--- src/rtl/hotselect_sequencer.sv ---
// Sequencer that turns an accepted opcode into a one-hot mux select, waits for the selected
// path to settle, captures the mux output and offers it downstream over valid/ready.
module hotselect_sequencer #(
  parameter int                 WIDTH       = 32,
  parameter int                 SEL_W       = 16,
  parameter int                 OPC_W       = 4,
  parameter int                 SETTLE      = 2,
  parameter logic [SEL_W-1:0]   ENABLE_MASK = 16'hFFFF
) (
  input  logic              clk,
  input  logic              rst_n,
  input  logic              op_valid,
  output logic              op_ready,
  input  logic [OPC_W-1:0]  opcode,
  input  logic [WIDTH-1:0]  mux_data,
  output logic [SEL_W-1:0]  hotselect,
  output logic [WIDTH-1:0]  result,
  output logic              result_valid,
  input  logic              result_ready,
  output logic              err
);

  localparam logic [1:0] S_IDLE        = 2'd0;
  localparam logic [1:0] S_SETTLE_WAIT = 2'd1;
  localparam logic [1:0] S_HOLD        = 2'd2;

  // SETTLE is at most 15, so a 4-bit down-counter always suffices.
  localparam logic [3:0] CNT_INIT = 4'(SETTLE - 1);

  logic [1:0] state;
  logic [3:0] cnt;

  assign op_ready = (state == S_IDLE);

  // NOTE: every register here uses non-blocking assignments so all state advances together
  // on the edge; the async reset clears every control and data register, so an aborted
  // operation never leaves a stale result behind.
  always_ff @(posedge clk or negedge rst_n) begin
    if (!rst_n) begin
      state        <= S_IDLE;
      cnt          <= '0;
      hotselect    <= '0;
      result       <= '0;
      result_valid <= 1'b0;
      err          <= 1'b0;
    end else begin
      case (state)
        S_IDLE: begin
          if (op_valid) begin
            if (ENABLE_MASK[opcode]) begin
              hotselect <= SEL_W'(1) << opcode;
              cnt       <= CNT_INIT;
              err       <= 1'b0;
              state     <= S_SETTLE_WAIT;
            end else begin
              // Masked opcode: report the error immediately without driving the mux.
              result       <= '0;
              err          <= 1'b1;
              result_valid <= 1'b1;
              state        <= S_HOLD;
            end
          end
        end
        S_SETTLE_WAIT: begin
          if (cnt != 4'd0) begin
            cnt <= cnt - 4'd1;
          end else begin
            result       <= mux_data;
            result_valid <= 1'b1;
            state        <= S_HOLD;
          end
        end
        S_HOLD: begin
          if (result_ready) begin
            result_valid <= 1'b0;
            hotselect    <= '0;
            state        <= S_IDLE;
          end
        end
        default: begin
          state <= S_IDLE;
        end
      endcase
    end
  end

endmodule

--- config.mk ---
export PLATFORM = ihp-sg13g2
export DESIGN_NAME = hotselect_sequencer
export DESIGN_NICKNAME = d
export VERILOG_FILES = /design/src/rtl/hotselect_sequencer.sv
export SDC_FILE = /design/constraint.sdc
export NUM_CORES = 1
export LEC_CHECK = 0
export BUFFER_PORTS_ARGS = -buffer_cell sg13g2_buf_4
export CORE_ASPECT_RATIO = 2
export CORE_MARGIN = 17
export CORE_UTILIZATION = 45
export DETAILED_ROUTE_END_ITERATION = 8
export GPL_TIMING_DRIVEN = 0
export PLACE_DENSITY = 0.77
export SYNTH_ARGS = -nofsm -noshare
export SYNTH_HDL_FRONTEND = slang
export SYNTH_SLANG_ARGS = --single-unit
--- constraint.sdc ---
create_clock -name clk -period 1.17 [get_ports clk]
set_clock_uncertainty 0.15 [all_clocks]
set_input_delay 0.0585 -clock clk [delete_from_list [all_inputs] [get_ports clk]]
set_output_delay 0.0585 -clock clk [all_outputs]
set_load 0.03 [all_outputs]
==> results of run 1 <==
[power by group through the flow]
stage	sequential, µW	clock, µW	combinational (µW)
global route	3920	755	3840
floorplan	4430	0	1160
CTS	3860	685	3420
detailed placement	3870	0	2980
finish	3870	676	3660
global placement	3860	0	2900
[registers in the layout, summed over array words and instances (netlist names)]
name,flops
cnt,4
result_valid,1
hotselect,16
result,32
state,2
[worst paths after layout]
kind | cells after the start | slack [ps] | endpoint
worst min-delay path | 2 | 30 | result[1]
worst max-delay path | 7 | -6 | hotselect[8]
max in group asynchronous | 4 | 280 | result[22]
worst max register to register | 7 | -6 | hotselect[8]
min in group clk | 4 | 40 | hotselect[11]
worst min register to register | 1 | 150 | state[0]
[Yosys cell counts (3+ instances only)]
cell type  number
buf_8           5
nand3_1         5
nor4_1          4
nand2b_1        6
buf_1           3
dfrbpq_1       55
nor3_1         13
o21ai_1         3
inv_1           4
mux2_2          3
mux2_1         46
[per-layer routing]
layer / routed length, µm / track usage / up-vias / part of all wire
Metal1: - / - / 984 / -
Metal2: 6480 / 0.253 / 875 / 0.61
Metal3: 3870 / 0.107 / 44 / 0.36
Metal4: 302 / 0.00227 / 0 / 0.028
Metal5: 0 / 0 / - / 0
[critical path: cells and delay by family (launching register included)]
| family | cells | cell delay (ps) |
|---|---|---|
| AND/OR/NAND/NOR | 1 | 100 |
| buffers and inverters | 4 | 330 |
| multiplexers | 2 | 260 |
| flip-flops | 1 | 210 |
[kinds of logic (layout without fill, tap and decap cells)]
| logic type | after synthesis | in the layout |
|---|---|---|
| other cells | 1 | 1 |
| compound gates | 8 | 8 |
| flops | 55 | 55 |
| mux | 49 | 49 |
| buf+inv | 14 | 182 |
| simple gates | 41 | 41 |
[through the flow]
stage / instance area (µm²) / std cells / hold slack, ps
floorplan: 4260 / 168 / -11.2
global placement: 5550 / 257 / 77.9
detailed placement: 5670 / 274 / 81.8
CTS: 6740 / 325 / 9.53
global route: 6940 / 336 / 22.4
finish: 6940 / 336 / 33.5
[cell usage in the layout, fill, tap and decap left out, types with 3 or more instances in the layout]
master,count
buf_4,100
dfrbpq_1,50
mux2_1,46
dlygate4sd3_1,38
buf_1,22
buf_16,8
nor3_1,8
buf_8,7
nand2b_1,6
nor3_2,5
nand3_1,5
inv_1,5
dfrbpq_2,5
nor4_1,4
o21ai_1,3
mux2_2,3
[repair_timing]
| item | CTS | global route |
|---|---|---|
| resized for setup | 44 | 9 |
| pin swaps | 1 | 2 |
| hold endpoints to repair | 42 | 0 |
| setup endpoints to repair | 50 | 37 |
| hold buffers | 38 | 0 |
| setup buffers | 6 | 12 |
[layout make-up]
type,count,area (µm²)
clock buffers,9,131
plain buffers,6,191
fillers,328,2080
flip-flops and latches,55,2700
multi-input cells,98,1420
tie cells,1,7.26
clock inverters,1,5.44
inverters,4,21.8
repair buffers,162,2460
==> results.yml, run 1 <==
sta:
  drv_fanout: 0
  period_share: 1.00
  drv_slew: 0
  hold_viol: 0
  period_minus_slack_ps: 1180
  fin_setup_tns_ps: -14.7
  clock.fmax_mhz: 851
  setup_viol: 4
  grt_setup_unrepaired: "true"
  fin_ws_ps: -5.73
  maxSlewHeadroom: 0.906
  worstMarginPinSlew_ps: 236
synth:
  syn_avg_cell_area_um2: 25.3
  yosysSeqAreaShare: 0.633
  syn_area_mm2: 0.00426
  synthFlopType: "dfrbpq_1"
  synth_top_cell_by_area: "dfrbpq_1"
  muxShareOfSynthArea: 0.210
  synth_comb_area_leader: "multiplexers"
  yosysTopAreaCellShare: 0.633
  ys_types: 24
  synthTopCellsByArea: "dfrbpq_1 63%, mux2_1 20%, buf_8 2.8%, nor3_1 2.8%, mux2_2 1.4%"
  yosys_register_bits: 55
  ys_warn_count: 1
  yosys.area_share.simple: 0.0933
  synth_cells: 168
  synth_nets: 208
  synth-xor-area-share: 0
  synth_compound_area_frac: 0.0200
layout:
  diodes: 0
  nets: 377
  fin_util: 0.769
  drive_gt1_frac: 0.408
  syn_to_final_growth_pct: 62.9
worst_setup_path:
  worst_path_max_delay_cell: "dfrbpq_2"
  worstPathCellList: "buf_16 > mux2_1 > nand2b_1 > buf_8 > buf_16 > buf_16 > mux2_1"
  crit_fanout: 8
  crit_top_cell: "buf_16"
  end_kind: "register"
  cp.required_ps: 1140
  crit_start: "state[1]"
  r2r_start: "state[1]"
  critical_path_class: "register to register"
  worstPathArrival_ps: 1140
  critPathMaxStageDelay_ps: 210
  setup.worst_path.start_class: "register"
grt:
  grt_max_degree: 9
  grt_pass1_vias: 2013
  grt_antenna_before_repair: 0
  grtUsageTotal: 0.0850
  grt_pass1_wl_mm: 15.4
  grt-ovfl-total: 0
flow_run:
  cap_violations: 0
clock_tree:
  path_clk_slew_ps: 50
  insertion_delay_ps: 240
  cts-buffers-inserted: 9
  cts_max_level: 3
  clockBufferDepth: 2
  clockRootBuffer: "buf_4"
  clock_sink_count: 55
  tritoncts: "built"
drt:
  vias_per_cell: 5.66
  drtPass1Iterations: 4
  routed_wl_mm: 10.6
  wire_per_inst_um: 31.7
  num_vias: 1903
  final_antenna_net_count: 0
  drtIter0Drc: 130
  drc: 0
pwr:
  fin_total_pwr_uw: 8210
  power_density_mw_per_mm2: 1180
  switching_share: 0.272
  pwr-share-clk: 0.082
  ir_worst_vdd_mv: 8.87
  seqPwrFrac: 0.471
  pwr-share-comb: 0.446
  p_leak_uw: 0.211
  internal-power_uw: 5970
  power.switching_uw: 2230
place:
  pre_cts_slack_ps: -473
  hpwl_mm: 7.42
  place.gp.congestion: 0.538
  io_buffer_count: 89
floorplan:
  nWellTaps: 0
  die_w_um: 103
  start_util: 0.472
  die_area_mm2: 0.0176
  rows: 35
  fp.dieH_um: 172
  coreArea_mm2: 0.00902
  io_pins: 91
run_status:
  status: "finished with violations"
  violations: "setup timing"
worst_hold_path:
  hp-class: "primary input to async pin"
Power figures use the tool's default switching activity.
==> inputs of run 2 (changes only) <==
SETUP_SLACK_MARGIN = 0.4   (was unset)
==> run 2 against run 1 <==
The flow finishes with violations (hold timing, setup timing). Via count grew 7.5%. Maximum frequency down 4.8%. Sequential share of layout area fell by 4.0 points. Combinational power increased by 34%. Utilization increased by 11 points. Critical path depth up 1. First-iteration DRC count fell by 18%. Routed wire length increased by 13%. Register-to-register slack got worse by 60 ps. Setup slack got worse by 59 ps. Clock power up 10%. Critical endpoint is now hotselect[7]. Largest cell class is now non-clock buffers. Highest routed layer unchanged.
==> results.yml, run 2 (synthesis results as in run 1) <==
run_status:
  status: "finished with violations"
  violations: "hold timing, setup timing"
place:
  io_buffer_count: 89
  place.gp.congestion: 0.505
  hpwl_mm: 7.36
  place_inst: 274
floorplan:
  nWellTaps: 0
  coreArea_mm2: 0.00902
  io_pins: 91
  start_util: 0.472
  rows: 35
  die_area_mm2: 0.0176
  fp.dieH_um: 172
  die_w_um: 103
layout:
  drive_gt1_frac: 0.544
  nets: 397
  regMostFlops: "result"
  diodes: 0
  fillCellCount: 229
  mostFrequentLayoutCells: "56 x buf_4, 55 x buf_8, 46 x mux2_1"
  reg_top3: "result (32), hotselect (16), cnt (4)"
  syn_to_final_growth_pct: 86.3
  multi_input_area_mm2: 0.00148
  seqCellArea_mm2: 0.00277
  layout_commonest_cell: "buf_4"
  instances_no_fill: 362
  largest_reg_flops: 32
sta:
  clock.fmax_mhz: 810
  fin_ws_ps: -64.8
  drv_fanout: 0
  fin_setup_tns_ps: -302
  period_share: 1.06
  period_minus_slack_ps: 1230
  hold_viol: 4
  maxSlewHeadroom: 0.900
  grt_setup_unrepaired: "true"
  worstMarginPinSlew_ps: 250
  drv_slew: 0
  setup_viol: 20
  holdWs_ps: -40.5
pwr:
  pwr-share-comb: 0.502
  switching_share: 0.263
  power.switching_uw: 2560
  internal-power_uw: 7180
  pwr-share-clk: 0.077
  power_density_mw_per_mm2: 1230
  ir_worst_vdd_mv: 8.40
  p_leak_uw: 0.184
  seqPwrFrac: 0.421
worst_setup_path:
  worst_path_dominant_cell_family: "buffers and inverters"
  end_kind: "register"
  crit_fanout: 4
  critPathMaxStageDelay_ps: 190
  critical_path_class: "register to register"
  setup.worst_path.start_class: "register"
  rrSetupSlack_ps: -60
  worstPathCellList: "buf_8 > buf_16 > nor2b_1 > buf_2 > buf_8 > buf_16 > nor3_1 > mux2_1"
  worst_path_max_delay_cell: "dfrbpq_1"
  cp.required_ps: 1130
  crit_buf_inv: 5
  worstPathArrival_ps: 1190
drt:
  final_antenna_net_count: 0
  wl_metal4_um: 395
  drt-metal2-wl_mm: 7.59
  num_vias: 2045
  drtPass1Iterations: 4
  drc: 0
  vias_per_cell: 5.65
  wire_per_inst_um: 33.1
  route.metal3.wl_mm: 4.00
  routed_wl_mm: 12.0
  drtIter0Drc: 107
grt:
  grt_max_degree: 9
  grt_pass1_wl_mm: 15.8
  grtUsageTotal: 0.0863
  grt-ovfl-total: 0
  grt_antenna_before_repair: 0
  grt_pass1_vias: 2024
clock_tree:
  tritoncts: "built"
  clockBufferDepth: 2
  path_clk_slew_ps: 50
  clock_sink_count: 55
  clockRootBuffer: "buf_4"
  insertion_delay_ps: 230
  ctsHoldBuffers: 35
  cts_max_level: 3
  cts-buffers-inserted: 9
flow_run:
  cap_violations: 0
worst_hold_path:
  hp-class: "primary input to register"
## run 2: cell types whose count changed in the layout (fill, tap and decap cells not counted), sizes merged
cell,before,now
buf,139,168
dlygate4sd3,38,35
## run 2: area by class of cell
cell class,count,area share
buffer,10,0.0396
clock buffer,15,0.0220
clock inverter,1,0.000686
inverter,4,0.00343
multi-input combinational,98,0.187
sequential,55,0.350
tie,1,0.000915
timing repair buffer,178,0.397
## run 2: path summary, 6_finish.rpt
| check | start | to | cells after the start |
|---|---|---|---|
| max in group asynchronous | rst_n | result[30] | 3 |
| max reg2reg | state[1] | hotselect[7] | 8 |
| min in group asynchronous | rst_n | result[4] | 2 |
| min reg2reg | cnt[3] | cnt[3] | 2 |
| max | state[1] | hotselect[7] | 8 |
| min | opcode[2] | hotselect[1] | 3 |
## run 2: power groups by stage
stage	clock network, µW	registers [µW]	logic, µW
after floorplan	0	4440	1240
after global placement	0	3870	2970
after detailed placement	0	3880	3060
after CTS	753	3870	4090
after global routing	815	4150	5100
final	746	4100	4890
## run 2: through the flow
step	power, µW	hold slack [ps]	utilization	instance area (µm²)	setup slack (ps)
after CTS	8720	-66.2	0.814	7340	-22.9
after detailed placement	6940	82.4	0.638	5750	-421
after global placement	6840	79.8	0.624	5630	-84.6
after floorplan	5680	-11.2	-	4340	56.5
after global routing	10100	-57.1	0.880	7930	-71.2
final	9740	-40.5	0.880	7930	-64.8
## run 2: layer usage
metal	global-route usage	share of wire	vias up
Metal1	-	-	1028
Metal3	0.101	0.33	49
Metal5	0	0	-
Metal4	0	0.033	0
Metal2	0.269	0.63	968
## run 2: timing repair
item,CTS,global route
endpoints found under the hold margin,42,4
setup buffers,18,19
endpoints found under the setup margin,64,105
pin swaps,13,6
resized for setup,72,87
## run 2: worst register-to-register path, delay by kind of cell (launching register included)
| family | cells | stage delay (ps) |
|---|---|---|
| buffers and inverters | 5 | 380 |
| and+or+nand+nor | 2 | 240 |
| DFF | 1 | 190 |
| muxes | 1 | 160 |
==> inputs of run 3 (changes only) <==
RECOVER_POWER = 100   (was unset)
==> run 3 against run 2 <==
The run still ends with hold timing, setup timing unresolved. Final area is 0.50% lower. Maximum frequency is 0.33% lower. Count of clock-buffer cells in the layout stayed put. First-iteration DRC count is 9.3% higher.
==> results.yml, run 3 (synthesis results as in run 1) <==
sta:
  hold_viol: 4
  clock.fmax_mhz: 807
  drv_slew: 0
  worstMarginPinSlew_ps: 243
  holdWs_ps: -41.3
  maxSlewHeadroom: 0.903
  drv_fanout: 0
  grt_setup_unrepaired: "true"
  fin_setup_tns_ps: -320
  period_minus_slack_ps: 1240
  period_share: 1.06
  setup_viol: 20
  fin_ws_ps: -68.8
clock_tree:
  path_clk_slew_ps: 50
  cts-buffers-inserted: 9
  ctsHoldBuffers: 35
  clockRootBuffer: "buf_4"
  clockBufferDepth: 2
  tritoncts: "built"
  clock_sink_count: 55
  insertion_delay_ps: 230
  cts_max_level: 3
worst_setup_path:
  r2r_start: "state[1]"
  critPathMaxStageDelay_ps: 190
  worst_path_max_delay_cell: "dfrbpq_1"
  cp.required_ps: 1130
  critical_path_class: "register to register"
  worstPathArrival_ps: 1200
  setup.worst_path.start_class: "register"
  crit_buf_inv: 5
  worst_path_dominant_cell_family: "buffers and inverters"
  crit_end: "hotselect[7]"
  crit_cells: 8
  crit_start: "state[1]"
  end_kind: "register"
  rrSetupSlack_ps: -70
  reg2regPathDepth: 8
  r2r-end: "hotselect[7]"
  worstPathCellList: "buf_8 > buf_16 > nor2b_1 > buf_2 > buf_8 > buf_16 > nor3_1 > mux2_1"
  crit_fanout: 4
layout:
  largest_reg_flops: 32
  reg_top3: "result (32), hotselect (16), cnt (4)"
  regMostFlops: "result"
  mostFrequentLayoutCells: "55 x buf_8, 55 x buf_4, 46 x mux2_1"
  drive_gt1_frac: 0.492
  nets: 397
  syn_to_final_growth_pct: 85.4
  diodes: 0
  instances_no_fill: 362
  fillCellCount: 242
place:
  place.gp.congestion: 0.505
  hpwl_mm: 7.36
  place_inst: 274
  io_buffer_count: 89
drt:
  route.metal3.wl_mm: 4.00
  final_antenna_net_count: 0
  num_vias: 2065
  maxUsedRoutingLayer: "Metal4"
  drtIter0Drc: 117
  drtPass1Iterations: 4
  wire_per_inst_um: 33.1
  vias_per_cell: 5.70
  wl_metal4_um: 289
  routed_wl_mm: 12.0
  drc: 0
  drt-metal2-wl_mm: 7.69
grt:
  grt_pass1_wl_mm: 15.8
  grt_pass1_vias: 2024
  grtUsageTotal: 0.0863
  grt_max_degree: 9
  grt-ovfl-total: 0
  grt_antenna_before_repair: 0
run_status:
  violations: "hold timing, setup timing"
  status: "finished with violations"
worst_hold_path:
  hp-class: "primary input to register"
floorplan:
  io_pins: 91
  start_util: 0.472
  die_w_um: 103
  die_area_mm2: 0.0176
  rows: 35
  coreArea_mm2: 0.00902
  fp.dieH_um: 172
  nWellTaps: 0
pwr:
  ir_worst_vdd_mv: 8.35
  power_density_mw_per_mm2: 1230
  p_leak_uw: 0.184
flow_run:
  cap_violations: 0
==> run 3: cell types whose count changed in the layout (fill, tap and decap cells not counted) <==
cell      delta
buf_4        -1
dfrbpq_1    +18
dfrbpq_2    -18
buf_1        +1
==> run 3: final cells by class <==
class	count	area [µm²]	share of cell area
clock inverter	1	5.44	0.000689
tie	1	7.26	0.000919
clock buffer	15	174	0.0221
inverter	4	27.2	0.00345
sequential	55	2740	0.347
buffer	10	314	0.0398
multi-input combinational	98	1480	0.188
timing repair buffer	178	3140	0.398
==> run 3: through the flow <==
stage	utilization	area, µm²	setup WS, ps	total power (µW)
6_report	0.875	7890	-68.8	9670
5_1_grt	0.875	7890	-71.2	10000
4_1_cts	0.814	7340	-22.9	8720
3_5_place_dp	0.638	5750	-421	6940
3_3_place_gp	0.624	5630	-84.6	6840
2_1_floorplan	-	4340	56.5	5680
==> run 3: worst min-delay path by stage <==
stage	from	end	slack, ps	cells after the start
final	opcode[2]	hotselect[1]	-40	3
after global routing	opcode[2]	hotselect[1]	-60	3
after CTS	opcode[2]	hotselect[0]	-70	3
after detailed placement	result_ready	state[1]	80	2
after global placement	op_valid	cnt[3]	80	2
after floorplan	op_valid	cnt[3]	-10	1
==> run 3: worst reg2reg max path, stage delays in order, from the launching register on <==
cell	delay (ps)
dfrbpq_1	190
buf_8	80
buf_16	70
nor2b_1	70
buf_2	80
buf_8	80
buf_16	70
nor3_1	180
mux2_1	160
==> run 3: timing repair <==
| item | CTS | global route |
|---|---|---|
| endpoints found under the setup margin | 64 | 105 |
| setup buffers | 18 | 19 |
| gates resized for setup | 72 | 87 |
| pin swaps | 13 | 6 |
| endpoints found under the hold margin | 42 | 4 |
==> run 3: layer usage <==
metal | vias up | GRT usage
Metal5 | - | 0
Metal4 | 0 | 0
Metal3 | 53 | 0.101
Metal2 | 983 | 0.269
Metal1 | 1029 | -
==> run 3: where the power goes <==
| group | internal, µW | total (µW) | switching, µW |
|---|---|---|---|
| Sequential | 3630 | 4040 | 412 |
| Combinational | 3140 | 4880 | 1740 |
| Clock | 344 | 746 | 402 |
| Total | 7110 | 9670 | 2560 |
